$ cat config.mk
export PLATFORM = ihp-sg13g2
export DESIGN_NAME = scan_pq
export DESIGN_NICKNAME = d
export VERILOG_FILES = /design/src/rtl/scan_pq.sv
export SDC_FILE = /design/constraint.sdc
export NUM_CORES = 1
export LEC_CHECK = 0
export CAP_MARGIN = 20
export CORE_UTILIZATION = 30
export DETAILED_ROUTE_END_ITERATION = 10
export DONT_BUFFER_PORTS = 1
export GPL_TIMING_DRIVEN = 0
export PLACE_DENSITY = 0.53
export SYNTH_ARGS = -nofsm -noshare
export SYNTH_HDL_FRONTEND = slang
export SYNTH_SLANG_ARGS = --single-unit
$ cat constraint.sdc
create_clock -name clk -period 2.93 [get_ports clk]
set_clock_uncertainty 0.1 [all_clocks]
set_input_delay 0.586 -clock clk [delete_from_list [all_inputs] [get_ports clk]]
set_output_delay 0.586 -clock clk [all_outputs]
set_load 0.03 [all_outputs]
$ cat src/rtl/scan_pq.sv
// scan_pq - priority-queue device for the pq_if dev side.
//
// The entries live in an unsorted register array. An enqueue appends in one
// cycle. After every accepted operation a linear scan walks the valid
// entries, one per cycle, and presents the minimum-key entry on kvo. busy
// stays high for the whole scan, and requests that arrive during a scan are
// dropped.
//
// Parameters: DEPTH (entries, >= 2), KW (key width), VW (value width).
// An entry is {key, value}; a smaller key means higher priority.
//
// Ports:
//   clk   in       clock, rising edge
//   rst   in       synchronous active-high reset
//   enq   in       enqueue request (sampled in IDLE only)
//   deq   in       dequeue-minimum request (sampled in IDLE only)
//   kvi   in  [KW+VW] entry to enqueue
//   kvo   out [KW+VW] current minimum entry (registered, valid when !busy)
//   full  out      count == DEPTH
//   empty out      count == 0
//   busy  out      scan in progress
//   err   out      sticky dropped-request flag (only with PQ_ERR_EN defined)
//
// Optional feature macro: PQ_ERR_EN adds the err output.
module scan_pq #(
  parameter int DEPTH = 16,
  parameter int KW    = 8,
  parameter int VW    = 8
) (
  input  logic             clk,
  input  logic             rst,
  input  logic             enq,
  input  logic             deq,
  input  logic [KW+VW-1:0] kvi,
  output logic [KW+VW-1:0] kvo,
  output logic             full,
  output logic             empty,
  output logic             busy
`ifdef PQ_ERR_EN
  ,
  output logic             err
`endif
);

  localparam int DW = KW + VW;
  localparam int IW = (DEPTH > 1) ? $clog2(DEPTH) : 1;
  localparam int CW = $clog2(DEPTH + 1);

  typedef enum logic {IDLE, SCAN} state_e;

  state_e        state_q, state_d;
  logic [DW-1:0] arr_q [DEPTH];
  logic [CW-1:0] count_q, count_d;
  logic [CW-1:0] idx_q, idx_d;
  logic [IW-1:0] best_q, best_d;
  logic [IW-1:0] min_idx_q, min_idx_d;
  logic [DW-1:0] kvo_q, kvo_d;

  logic          wr_en;
  logic [IW-1:0] wr_idx;
  logic [DW-1:0] wr_data;

  logic [KW-1:0] cur_key, best_key;
  logic          take;
  logic [IW-1:0] sel;

  assign full  = (count_q == CW'(DEPTH));
  assign empty = (count_q == '0);
  assign busy  = (state_q == SCAN);
  assign kvo   = kvo_q;

  // Scan compare: the first index seeds the running best; afterwards a
  // strict < keeps the lower index on equal keys.
  assign cur_key  = arr_q[idx_q[IW-1:0]][DW-1:VW];
  assign best_key = arr_q[best_q][DW-1:VW];
  assign take     = (idx_q == '0) || (cur_key < best_key);
  assign sel      = take ? idx_q[IW-1:0] : best_q;

  always_comb begin
    state_d   = state_q;
    count_d   = count_q;
    idx_d     = idx_q;
    best_d    = best_q;
    min_idx_d = min_idx_q;
    kvo_d     = kvo_q;
    wr_en     = 1'b0;
    wr_idx    = '0;
    wr_data   = '0;
    unique case (state_q)
      IDLE: begin
        if (enq && (!deq || empty)) begin
          // Plain enqueue (also enq+deq on an empty queue): append.
          if (!full) begin
            wr_en   = 1'b1;
            wr_idx  = count_q[IW-1:0];
            wr_data = kvi;
            count_d = count_q + CW'(1);
            idx_d   = '0;
            state_d = SCAN;
          end
        end else if (deq && !empty) begin
          // Dequeue moves the last entry into the hole left by the minimum;
          // enq+deq overwrites the minimum in place (replace).
          wr_en   = 1'b1;
          wr_idx  = min_idx_q;
          wr_data = enq ? kvi : arr_q[IW'(count_q - CW'(1))];
          count_d = enq ? count_q : count_q - CW'(1);
          idx_d   = '0;
          state_d = SCAN;
        end
      end
      SCAN: begin
        if (count_q == '0) begin
          kvo_d     = '0;
          min_idx_d = '0;
          state_d   = IDLE;
        end else begin
          best_d = sel;
          idx_d  = idx_q + CW'(1);
          if (idx_q == count_q - CW'(1)) begin
            kvo_d     = arr_q[sel];
            min_idx_d = sel;
            state_d   = IDLE;
          end
        end
      end
      default: state_d = IDLE;
    endcase
  end

  always_ff @(posedge clk) begin
    if (rst) begin
      state_q   <= IDLE;
      count_q   <= '0;
      idx_q     <= '0;
      best_q    <= '0;
      min_idx_q <= '0;
      kvo_q     <= '0;
    end else begin
      state_q   <= state_d;
      count_q   <= count_d;
      idx_q     <= idx_d;
      best_q    <= best_d;
      min_idx_q <= min_idx_d;
      kvo_q     <= kvo_d;
    end
  end

  // Storage has no reset; entries beyond count are never read.
  always_ff @(posedge clk) begin
    if (wr_en) arr_q[wr_idx] <= wr_data;
  end

`ifdef PQ_ERR_EN
  logic err_q, drop;

  assign drop = (state_q == SCAN) ? (enq || deq)
              : ((enq && !deq && full) || (deq && !enq && empty));
  assign err  = err_q;

  always_ff @(posedge clk) begin
    if (rst)       err_q <= 1'b0;
    else if (drop) err_q <= 1'b1;
  end
`endif

endmodule

### Word-level counts from Yosys, hierarchy flattened

Memories as Yosys holds them, arrays and structs flattened. A register that Yosys moved wholly into a read port is not among the register bits.
Cells that the tools add are included.

* memories kept: 1
* output and inout bits: 19
* bits in writable memories: 256
* input port bits: 20
* logic and storage cells: 70
* register bits: 35

* bitwise gates (word level): 2
* $lt $le $gt $ge: 1
* reduce and logical (&&, ||, !) cells: 14
* equality and inequality tests: 7
* $add $sub $neg: 3
* mux-type cells: 36

Memories
* arr_q: depth 16, bits a word 16, rd ports 4, clocked after memory_dff 2, wr ports 1, line 52 `logic [DW-1:0] arr_q [DEPTH];`

Operator list (count)
* $mux W16: 7
* $mux W4: 11
* $mux W5: 8
* $add A5 B1 Y5 const B: 2
* $logic_not A5 Y1: 2
* $pmux W5 S2: 1
* $lt A8 B8 Y1: 1
* $mux W1: 8
* $ne A3 B3 Y1 const B: 2
* $eq A5 B5 Y1: 1
* $eq A5 B5 Y1 const B: 1
* $sub A5 B1 Y5 const B: 1
* $ne A2 B2 Y1 const B: 2
* $reduce_and A2 Y1: 2
* $reduce_and A4 Y1: 1
* $reduce_bool A2 Y1: 2
* $reduce_and A3 Y1: 1
* $logic_and A1 B1 Y1: 2
* $logic_not A1 Y1: 2
* $logic_or A1 B1 Y1: 2
* $ne A2 B1 Y1 const B: 1
* $not A1 Y1: 2
* $pmux W1 S2: 1

### Longest topological paths before layout

Gate-level depths: netlist (run 1).

* depth in word-level cells: 8
* depth in mapped cells: 20
* depth with buffers taken out: 12

### Worst setup path after synthesis (run 1)

OpenSTA, ideal clock, no wires.

* path kind: reg2reg
* start point: register with a tool-made name
* end point: register kvo_q[14] (netlist: kvo[14])
* period minus slack after synthesis: 2394 ps
* arrival time: 2173 ps
* cell stages (with the launch flop): 19
* buffers on the path: 7
* setup slack: 536 ps
* library setup time: 121 ps
* required time: 2709 ps
* cell sequence: dfrbpq_1 buf_16 buf_16 buf_16 mux4_1 mux4_1 nor2b_1 or3_1 o21ai_1 buf_4 and3_2 a22oi_1 buf_8 nand2b_2 buf_8 buf_16 o21ai_1 nor4_2 or3_1

RTL lines
* end signal: assignment: line 145 `kvo_q <= kvo_d;`
* end: declaration: line 57 `logic [DW-1:0] kvo_q, kvo_d;`

==> out/metrics.yaml, run 1 <==
status: "finished with violations"
violations: "setup timing"
drv_fanout: 0
post-place-ws_ns: -2.159
p_int_mw: 11.96
setup_viol: 11
reg2reg_to: "kvo[14]"
grt_max_degree: 9
drv_slew: 0
end_kind: "flop"
rsz0062_at_grt: "true"
hold_start: "min_idx_q[0]"
p_clk_share_pct: 22.2
ant_nets: 0
holdWs_ns: 0.2173
hold_path_class: "reg -> reg"
regArea_um2: 14650
layout-drive-gt1-share_pct: 15.39
grt_pass1_vias: 16140
io_pins: 39
final_common_cell: "mux2_1"
final_cell_mix: "412 x mux2_1, 299 x tiehi, 297 x dfrbpq_1"
crit_required_ns: 2.99
r2r_setup_slack_ns: -0.07
post-dp-hpwl_mm: 95.02
avgSynthCellArea_um2: 19.98
core-area_um2: 119500
swShare_pct: 30.83
fin_ws_ns: -0.07405
start_util_pct: 30.40
antenna_found_initial: 0
post-route-period-util_pct: 102.5
num_rows: 91
io_buffers: 0
cts.sink_count: 299
clk_pin_slew_worst_paths_ns: 0.03
grt_usage_pct: 10.60
p_sw_mw: 5.332
die_area_um2: 146700
fillers: 7430
wl_metal2_mm: 53.91
ctsHoldBuffers: 0
wl_per_cell_um: 52.07
synth.distinct_cells: 42
hold_viol_final: 0
finalNetCount: 2364
yosys_warnings: 1
fmax_mhz: 332.9
period_minus_slack_ns: 3.004
drt_iter0_drc: 1578
powerDensity_nw_per_um2: 396.7
syn2layout_area_growth_pct: 19.97
final_cell_count_no_fill: 2345
ir_worst_vdd_mv: 8.052
tapCellCount: 0
criticalPathCategory: "reg -> reg"
gp_congestion: 0.5018
via_per_inst: 7.087
p_total_mw: 17.30
insertion_delay_ns: 0.29
seqPwrFrac_pct: 38.1
grt_pass1_wl_mm: 162.6
drc: 0
die_h_um: 383.0
ys_ff_latch: 299
path_max_fanout: 8
vias: 16620
cts_buffers: 47
chipWidth_um: 383.0
dp_cells: 2251
synth-seq-area-share_pct: 40.31
cp.arrival_ns: 3.06
worstMarginPinSlew_ns: 0.5389
hold_depth: 2
synthCells: 1819
dr_wl_metal4_mm: 10.39
diodes: 0
maxSlewHeadroom_pct: 78.51
leakage_nw: 5037
multiInputGateArea_um2: 17910
cts_tree: "built"
max-cap-violations: 0
ys.flop_type: "dfrbpq_1"
wl_metal3_mm: 56.92
cts_root_buffer: "buf_16"
power_frac_comb_pct: 39.7
hold-path-endpoint: "min_idx_q[0]"
synth_area_um2: 36340
finalWirelength_mm: 122.1
post-route-util_pct: 36.47
cts.path.max_buffers: 3
worstRegToRegCells: 22
dr.pass1.iters: 5
worstSetupStartpointType: "flop"
htree_levels: 3
grt_overflow_total: 0
[cells in the mapped netlist (16+ instances only)]
library cell,count,share of area (%)
dfrbpq_1,299,40
o21ai_1,79,2.0
or3_1,16,0.56
a221oi_1,30,1.2
mux4_1,105,11
nor3_1,18,0.45
nand2_1,40,0.80
a22oi_1,46,1.4
inv_1,30,0.45
nor4_1,19,0.57
nor2b_1,29,0.72
and2_1,24,0.60
buf_8,29,1.9
buf_2,46,1.1
buf_4,42,1.7
buf_1,203,4.1
a21oi_1,80,2.0
mux2_1,412,21
nor2_1,147,2.9
[worst max-delay path by stage]
| stage | endpoint | cells after the start | slack [ns] |
|---|---|---|---|
| global placement | kvo[10] | 17 | -0.26 |
| finish | kvo[14] | 22 | -0.07 |
| global route | kvo[14] | 21 | -0.15 |
| CTS | kvo[14] | 22 | -0.06 |
| detailed placement | kvo[14] | 23 | -2.16 |
| floorplan | kvo[14] | 18 | 0.54 |
[power by group through the flow]
stage,Combinational [mW],Sequential (mW),Clock [mW]
4_1_cts,6.53,6.58,3.85
5_1_grt,7.12,6.62,4.00
6_report,6.87,6.59,3.84
3_5_place_dp,6.29,6.63,0
2_1_floorplan,4.15,6.55,0
3_3_place_gp,5.86,6.61,0
[critical path, cell delays in order (launching register included)]
cell	delay, ns
dfrbpq_2	0.22
buf_16	0.09
buf_16	0.07
buf_8	0.08
mux4_1	0.21
nand3b_1	0.05
and3_1	0.15
buf_2	0.10
a221oi_1	0.08
or3_1	0.20
o21ai_1	0.13
buf_4	0.14
and3_2	0.16
a22oi_1	0.10
buf_8	0.11
buf_16	0.08
nand2b_2	0.17
buf_16	0.12
buf_16	0.07
buf_16	0.08
o21ai_1	0.13
nor4_2	0.08
or3_1	0.14
[through the flow]
step           setup TNS [ns]  area [um^2]
2_1_floorplan               0        38500
3_3_place_gp          -0.9123        38500
3_5_place_dp           -95.08        39470
4_1_cts               -0.2403        43130
5_1_grt                -1.241        43600
6_report              -0.3422        43600
[routing by layer]
metal	share of wire (%)	vias to the layer above	global-route usage, %
Metal1	-	7564	-
Metal2	44	8007	23.60
Metal3	47	970	17.95
Metal4	8.5	78	1.378
Metal5	0.73	-	0.08081
[logic make-up (layout without fill, tap and decap cells)]
kind of cell	count (synthesis)	in the layout	synth area share, %
xor gates and xnor gates	12	12	0.4794
buffers and inverters	365	593	10.88
muxes	519	519	31.69
and+or+nand+nor	374	374	9.587
DFF	299	299	40.31
other	1	299	0.01997
AOI/OAI and AO/OA	249	249	7.036
[registers in the layout, summed over array words and instances, names as in the netlist, named ones only]
register   flops
arr_q        256
best_q         4
busy           1
count_q        5
idx_q          5
kvo           16
min_idx_q      4
[cell type report]
type	count	area share, %
Multi-Input combinational cell	1154	41.07
Sequential cell	299	33.61
Buffer	329	8.607
Timing Repair Buffer	182	6.126
Clock buffer	50	5.202
Tie cell	299	4.978
Inverter	32	0.4079
[timing repair]
item / 4_1_cts / 5_1_grt
resized for setup: 182 / 65
pin swaps: 35 / 34
setup buffers: 32 / 17
endpoints found under the setup margin: 246 / 190
(Power assumes the default switching activity.)
==> inputs of run 2 (changes only) <==
--- a/config.mk
+++ b/config.mk
@@ -8,2 +8,3 @@
 export CAP_MARGIN = 20
+export CORE_MARGIN = 18
 export CORE_UTILIZATION = 30
==> constraint.sdc (replaced) <==
create_clock -name clk -period 2.93 [get_ports clk]
set_clock_uncertainty 0.1 [all_clocks]
set_input_delay 0.293 -clock clk [delete_from_list [all_inputs] [get_ports clk]]
set_output_delay 0.293 -clock clk [all_outputs]
set_load 0.03 [all_outputs]
==> run 2 against run 1 <==
- the flow still finishes with violations (setup timing)
- maximum frequency down 0.14%
- clock power about the same
- sequential share of layout area down 0.48 points
- first-iteration DRC count down 3.5%
- register-to-register slack about the same
- combinational power up 2%
- critical path depth up 2
- die area up 0.52%
- non-clock buffer count up 26
- worst setup slack worse by 0.0042 ns
- critical endpoint is now kvo[9]
- largest cell class unchanged
==> out/metrics.yaml, run 2 (synthesized netlist as in run 1, its figures left out) <==
status: "finished with violations"
violations: "setup timing"
post-place-ws_ns: -2.170  # -0.01039 ns
final_cell_mix: "412 x mux2_1, 299 x tiehi, 297 x dfrbpq_1"
cts.path.max_buffers: 3  # unchanged
regMostFlops: "arr_q"
crit_top_cell: "buf_16"
die_area_um2: 147500  # +0.52%
post-route-period-util_pct: 102.7  # +0.14 points
p_int_mw: 12.04  # +0.64%
fmax_mhz: 332.4  # -0.14%
io_pins: 39  # unchanged
cpPeakStageDelay_ns: 0.27  # +0.05 ns
end_kind: "flop"
holdWs_ns: 0.2138  # -0.003469 ns
finalNetCount: 2390  # +1.1%
largest_reg_flops: 256  # unchanged
setup_viol: 13  # +2
post-route-util_pct: 37.00  # +0.53 points
cp.arrival_ns: 3.08  # +0.02 ns
insertion_delay_ns: 0.29  # about the same
worstMarginPinSlew_ns: 0.5090  # -0.02990 ns
path_delay_family: "buffers and inverters"
place_area_um2: 39470  # unchanged
hold_path_class: "in -> reg"
cts_tree: "built"
grt_max_degree: 9  # unchanged
grt_pass1_vias: 16220  # +0.52%
layout-drive-gt1-share_pct: 15.86  # +0.46 points
final_common_cell: "mux2_1"
finalWirelength_mm: 123.0  # +0.70%
hold_viol_final: 0  # unchanged
ant_nets: 0  # unchanged
crit_required_ns: 3.00  # about the same
crit_chain: "buf_16 > buf_16 > buf_16 > buf_2 > mux4_1 > mux4_1 > nor2b_2 > nor3_2 > and2_1 > o21ai_1 > buf_4 > and3_2 > a22oi_1 > buf_8 > buf_16 > buf_16 > buf_16 > buf_16 > buf_16 > buf_4 > mux2_1 > nor2_2 > nor4_2 > or3_1"
num_rows: 91  # unchanged
core-area_um2: 119500  # unchanged
fin_ws_ns: -0.07820  # -0.004152 ns
drt_iter0_drc: 1522  # -3.5%
grt_pass1_wl_mm: 164.0  # +0.91%
path_max_fanout: 8  # unchanged
power_frac_comb_pct: 40.1  # +0.4 points
post-dp-hpwl_mm: 94.48  # -0.57%
grt_overflow_total: 0  # unchanged
swShare_pct: 30.80  # about the same
ir_worst_vdd_mv: 13.28  # +65%
gp_congestion: 0.5098  # +1.6%
cpMaxStageDelayCell: "mux4_1"
leakage_nw: 5025  # -0.24%
clk_pin_slew_worst_paths_ns: 0.03  # about the same
grt_usage_pct: 10.64  # +0.034 points
diodes: 0  # unchanged
ctsHoldBuffers: 0  # unchanged
syn2layout_area_growth_pct: 21.70
cts_buffers: 47  # unchanged
period_minus_slack_ns: 3.008  # +0.004151 ns
start_util_pct: 30.40  # unchanged
p_sw_mw: 5.359  # +0.51%
drv_fanout: 0  # unchanged
wl_per_cell_um: 51.86  # -0.41%
worst-path-buf-inv: 12  # +2
dr.pass1.iters: 5  # unchanged
criticalPathCategory: "reg -> reg"
finalInstanceArea_um2: 44220  # +1.4%
drv_slew: 0  # unchanged
powerDensity_nw_per_um2: 393.5  # -0.83%
drc: 0  # unchanged
fin_setup_tns_ns: -0.4972  # -0.1550 ns
io_buffers: 0  # unchanged
vias: 16770  # +0.88%
antenna_found_initial: 0  # unchanged
seqPwrFrac_pct: 37.8  # -0.3 points
p_clk_share_pct: 22.0  # -0.2 points
maxSlewHeadroom_pct: 79.70  # +1.2 points
rsz0062_at_grt: "true"
cts_root_buffer: "buf_16"
worstSetupStartpointType: "flop"
chipWidth_um: 384.0  # +0.26%
tapCellCount: 0  # unchanged
htree_levels: 3  # unchanged
via_per_inst: 7.071  # -0.23%
max-cap-violations: 0  # unchanged
cts.sink_count: 299  # unchanged
die_h_um: 384.0  # +0.26%
run 2: cell types whose count changed in the layout (fill, tap and decap cells not counted), sizes merged:
cell | before | now
buf | 561 | 587
run 2: area by class of cell:
type,instances,area [um^2]
fillers,7336,75320
tie cells,299,2170
inverters,32,177.8
multi-input cells,1154,17900
flip-flops and latches,299,14650
repair buffers,210,3262
plain buffers,327,3796
clock buffers,50,2268
run 2: worst paths after layout:
kind	startpoint	end	slack, ns	cells after the start
hold reg to reg	min_idx_q[2]	min_idx_q[2]	0.22	2
hold / removal	rst	busy	0.21	3
setup / recovery	flop	kvo[9]	-0.08	24
setup reg to reg	flop	kvo[9]	-0.08	24
run 2: tightest hold or removal path: stages:
cell and delay [ns]:
buf_1 0.11, buf_1 0.12, a21oi_1 0.04
run 2: per-layer routing:
metal,track usage (%),wire length [um],vias to the layer above
Metal4,1.304,10110,91
Metal5,0.2592,1539,-
Metal1,-,-,7615
Metal3,17.82,56210,1019
Metal2,23.82,55100,8040
run 2: timing repair:
item	in CTS	in global routing
endpoints found under the hold margin	0	0
gates resized for setup	216	66
pin swaps	41	43
setup buffers	54	22
setup endpoints to repair	246	168
run 2: power groups by stage:
stage	Sequential, mW	Combinational (mW)	Clock (mW)
floorplan	6.55	4.15	0
global placement	6.61	5.88	0
detailed placement	6.63	6.34	0
CTS	6.58	6.68	3.83
global route	6.62	7.25	3.98
finish	6.58	6.98	3.83
run 2: through the flow:
step,cells,power [mW]
3_3_place_gp,2117,12.49
5_1_grt,2371,17.86
3_5_place_dp,2251,12.96
6_report,2371,17.40
4_1_cts,2351,17.09
2_1_floorplan,2117,10.70
==> inputs of run 3 (changes only) <==
CORE_ASPECT_RATIO = 0.7   (was not set)
==> run 3 against run 2 <==
- combinational power increased by 2%
- global-route usage about the same
- final cell count decreased by 0.25%
- the run still ends with setup timing unresolved
- via count is 2.3% lower
- largest cell class unchanged
- total power rose by 0.86%
- maximum frequency decreased by 3.6%
- highest routed layer unchanged
- routed wire length grew 0.88%
==> out/metrics.yaml, run 3 (synthesized netlist as in run 1, its figures left out) <==
fin_ws_ns: -0.1921  # -0.1139 ns
drv_slew: 0  # unchanged
regMostFlops: "arr_q"
dr.pass1.iters: 5  # unchanged
dp_cells: 2251  # unchanged
die_h_um: 327.2  # -15%
chipWidth_um: 452.0  # +18%
rsz0062_at_grt: "true"
wl_metal3_mm: 65.30  # +16%
crit_required_ns: 2.99  # about the same
htree_levels: 3  # unchanged
grt_overflow_total: 0  # unchanged
grt_usage_pct: 10.62  # -0.016 points
gp_congestion: 0.5210  # +2.2%
fmax_mhz: 320.3  # -3.6%
syn2layout_area_growth_pct: 21.65  # about the same
final_cell_count_no_fill: 2365  # -0.25%
insertion_delay_ns: 0.28  # about the same
core-area_um2: 119400  # -0.10%
cts_root_buffer: "buf_16"
layout-drive-gt1-share_pct: 15.95  # +0.089 points
maxSlewHeadroom_pct: 77.67  # -2.0 points
post-dp-hpwl_mm: 95.65  # +1.2%
cts_tree: "built"
via_per_inst: 6.925  # -2.1%
vias: 16380  # -2.3%
hold_path_class: "reg -> reg"
io_buffers: 0  # unchanged
antenna_found_initial: 2  # +2
wl_per_cell_um: 52.45  # +1.1%
path_max_fanout: 8  # unchanged
drc: 0  # unchanged
die_area_um2: 147900  # +0.27%
cts.path.max_buffers: 3  # unchanged
fin_setup_tns_ns: -2.524  # -2.026 ns
num_rows: 76  # -16%
hold_viol_final: 0  # unchanged
cts.sink_count: 299  # unchanged
wl_metal2_mm: 49.46  # -10%
grt_pass1_vias: 16410  # +1.2%
worstMarginPinSlew_ns: 0.5599  # +0.05088 ns
max-cap-violations: 0  # unchanged
grt_max_degree: 9  # unchanged
cts_buffers: 47  # unchanged
post-route-util_pct: 37.02  # about the same
leakage_nw: 5013  # -0.24%
ir_worst_vdd_mv: 6.032  # -55%
powerDensity_nw_per_um2: 397.0  # +0.90%
start_util_pct: 30.43  # +0.031 points
period_minus_slack_ns: 3.122  # +0.1139 ns
largest_reg_flops: 256  # unchanged
final_cell_mix: "412 x mux2_1, 299 x tiehi, 297 x dfrbpq_1"
cp.arrival_ns: 3.18  # +0.10 ns
status: "finished with violations"
fillers: 7368  # +0.44%
violations: "setup timing"
dr_wl_metal4_mm: 7.236  # -28%
grt_pass1_wl_mm: 164.9  # +0.49%
criticalPathCategory: "reg -> reg"
clk_pin_slew_worst_paths_ns: 0.03  # about the same
final_common_cell: "mux2_1"
io_pins: 39  # unchanged
end_kind: "flop"
worstSetupStartpointType: "flop"
drt_iter0_drc: 1436  # -5.7%
setup_viol: 16  # +3
post-route-period-util_pct: 106.6  # +3.9 points
finalWirelength_mm: 124.0  # +0.88%
ant_nets: 0  # unchanged
tapCellCount: 0  # unchanged
finalNetCount: 2383  # -0.29%
drv_fanout: 0  # unchanged
run 3: changes by cell type in the layout (fill, tap and decap cells not counted), sizes merged:
cell,before,now
antennanp,0,1
buf,587,580
run 3: repair_timing:
action                                  CTS  global route
hold buffers                              0             0
setup buffers                            49            21
endpoints found under the hold margin     0             0
pin swaps                                49            31
endpoints found under the setup margin  249           169
gates resized for setup                 236            59
run 3: final cells by class:
class | count | area [um^2] | share of cell area (%)
timing repair buffer | 204 | 3246 | 7.343
sequential | 299 | 14650 | 33.14
clock buffer | 50 | 2268 | 5.131
inverter | 32 | 179.6 | 0.4063
tie | 299 | 2170 | 4.909
buffer | 326 | 3752 | 8.488
multi-input combinational | 1154 | 17930 | 40.57
antenna | 1 | 5.443 | 0.01231
run 3: power breakdown:
| group | internal (mW) | switching (mW) |
|---|---|---|
| sequential | 6.38 | 0.191 |
| combinational | 3.21 | 3.92 |
| clock | 2.48 | 1.36 |
| total | 12.1 | 5.47 |
run 3: worst max-delay path, stage by stage, from the launching register on:
cell and delay, ns:
dfrbpq_2 0.20, buf_16 0.08, buf_8 0.08, buf_8 0.12
mux4_1 0.24, a22oi_1 0.09, and3_2 0.19, a221oi_1 0.09
or3_1 0.15, o21ai_1 0.23, buf_4 0.19, buf_1 0.07
nand4_1 0.14, buf_4 0.15, nor2b_2 0.10, buf_8 0.10
buf_16 0.08, buf_16 0.08, mux2_1 0.13, o21ai_1 0.08
nor4_2 0.17, or3_1 0.12
run 3: per-stage QoR:
| step | worst slack (ns) | total power [mW] | hold WS, ns | instance area (um^2) |
|---|---|---|---|---|
| floorplan | 0.5360 | 10.70 | 0.1828 | 38500 |
| global placement | -0.3012 | 12.60 | 0.2048 | 38500 |
| detailed placement | -1.853 | 13.00 | 0.1990 | 39470 |
| CTS | -0.1755 | 17.22 | 0.2034 | 43750 |
| global route | -0.2695 | 17.97 | 0.2165 | 44210 |
| finish | -0.1921 | 17.55 | 0.2068 | 44210 |
run 3: routing by layer:
| layer | vias up | track usage [%] | share of wire (%) |
|---|---|---|---|
| Metal1 | 7596 | - | - |
| Metal2 | 7793 | 20.24 | 40 |
| Metal3 | 864 | 20.79 | 53 |
| Metal4 | 124 | 0.9387 | 5.8 |
| Metal5 | - | 0.3834 | 1.7 |
run 3: final timing paths:
kind,from,to,slack (ns),depth (start not counted)
setup / recovery,flop,kvo[13],-0.19,21
hold / removal,min_idx_q[0],min_idx_q[0],0.21,2
setup reg to reg,flop,kvo[13],-0.19,21
hold reg to reg,min_idx_q[0],min_idx_q[0],0.21,2
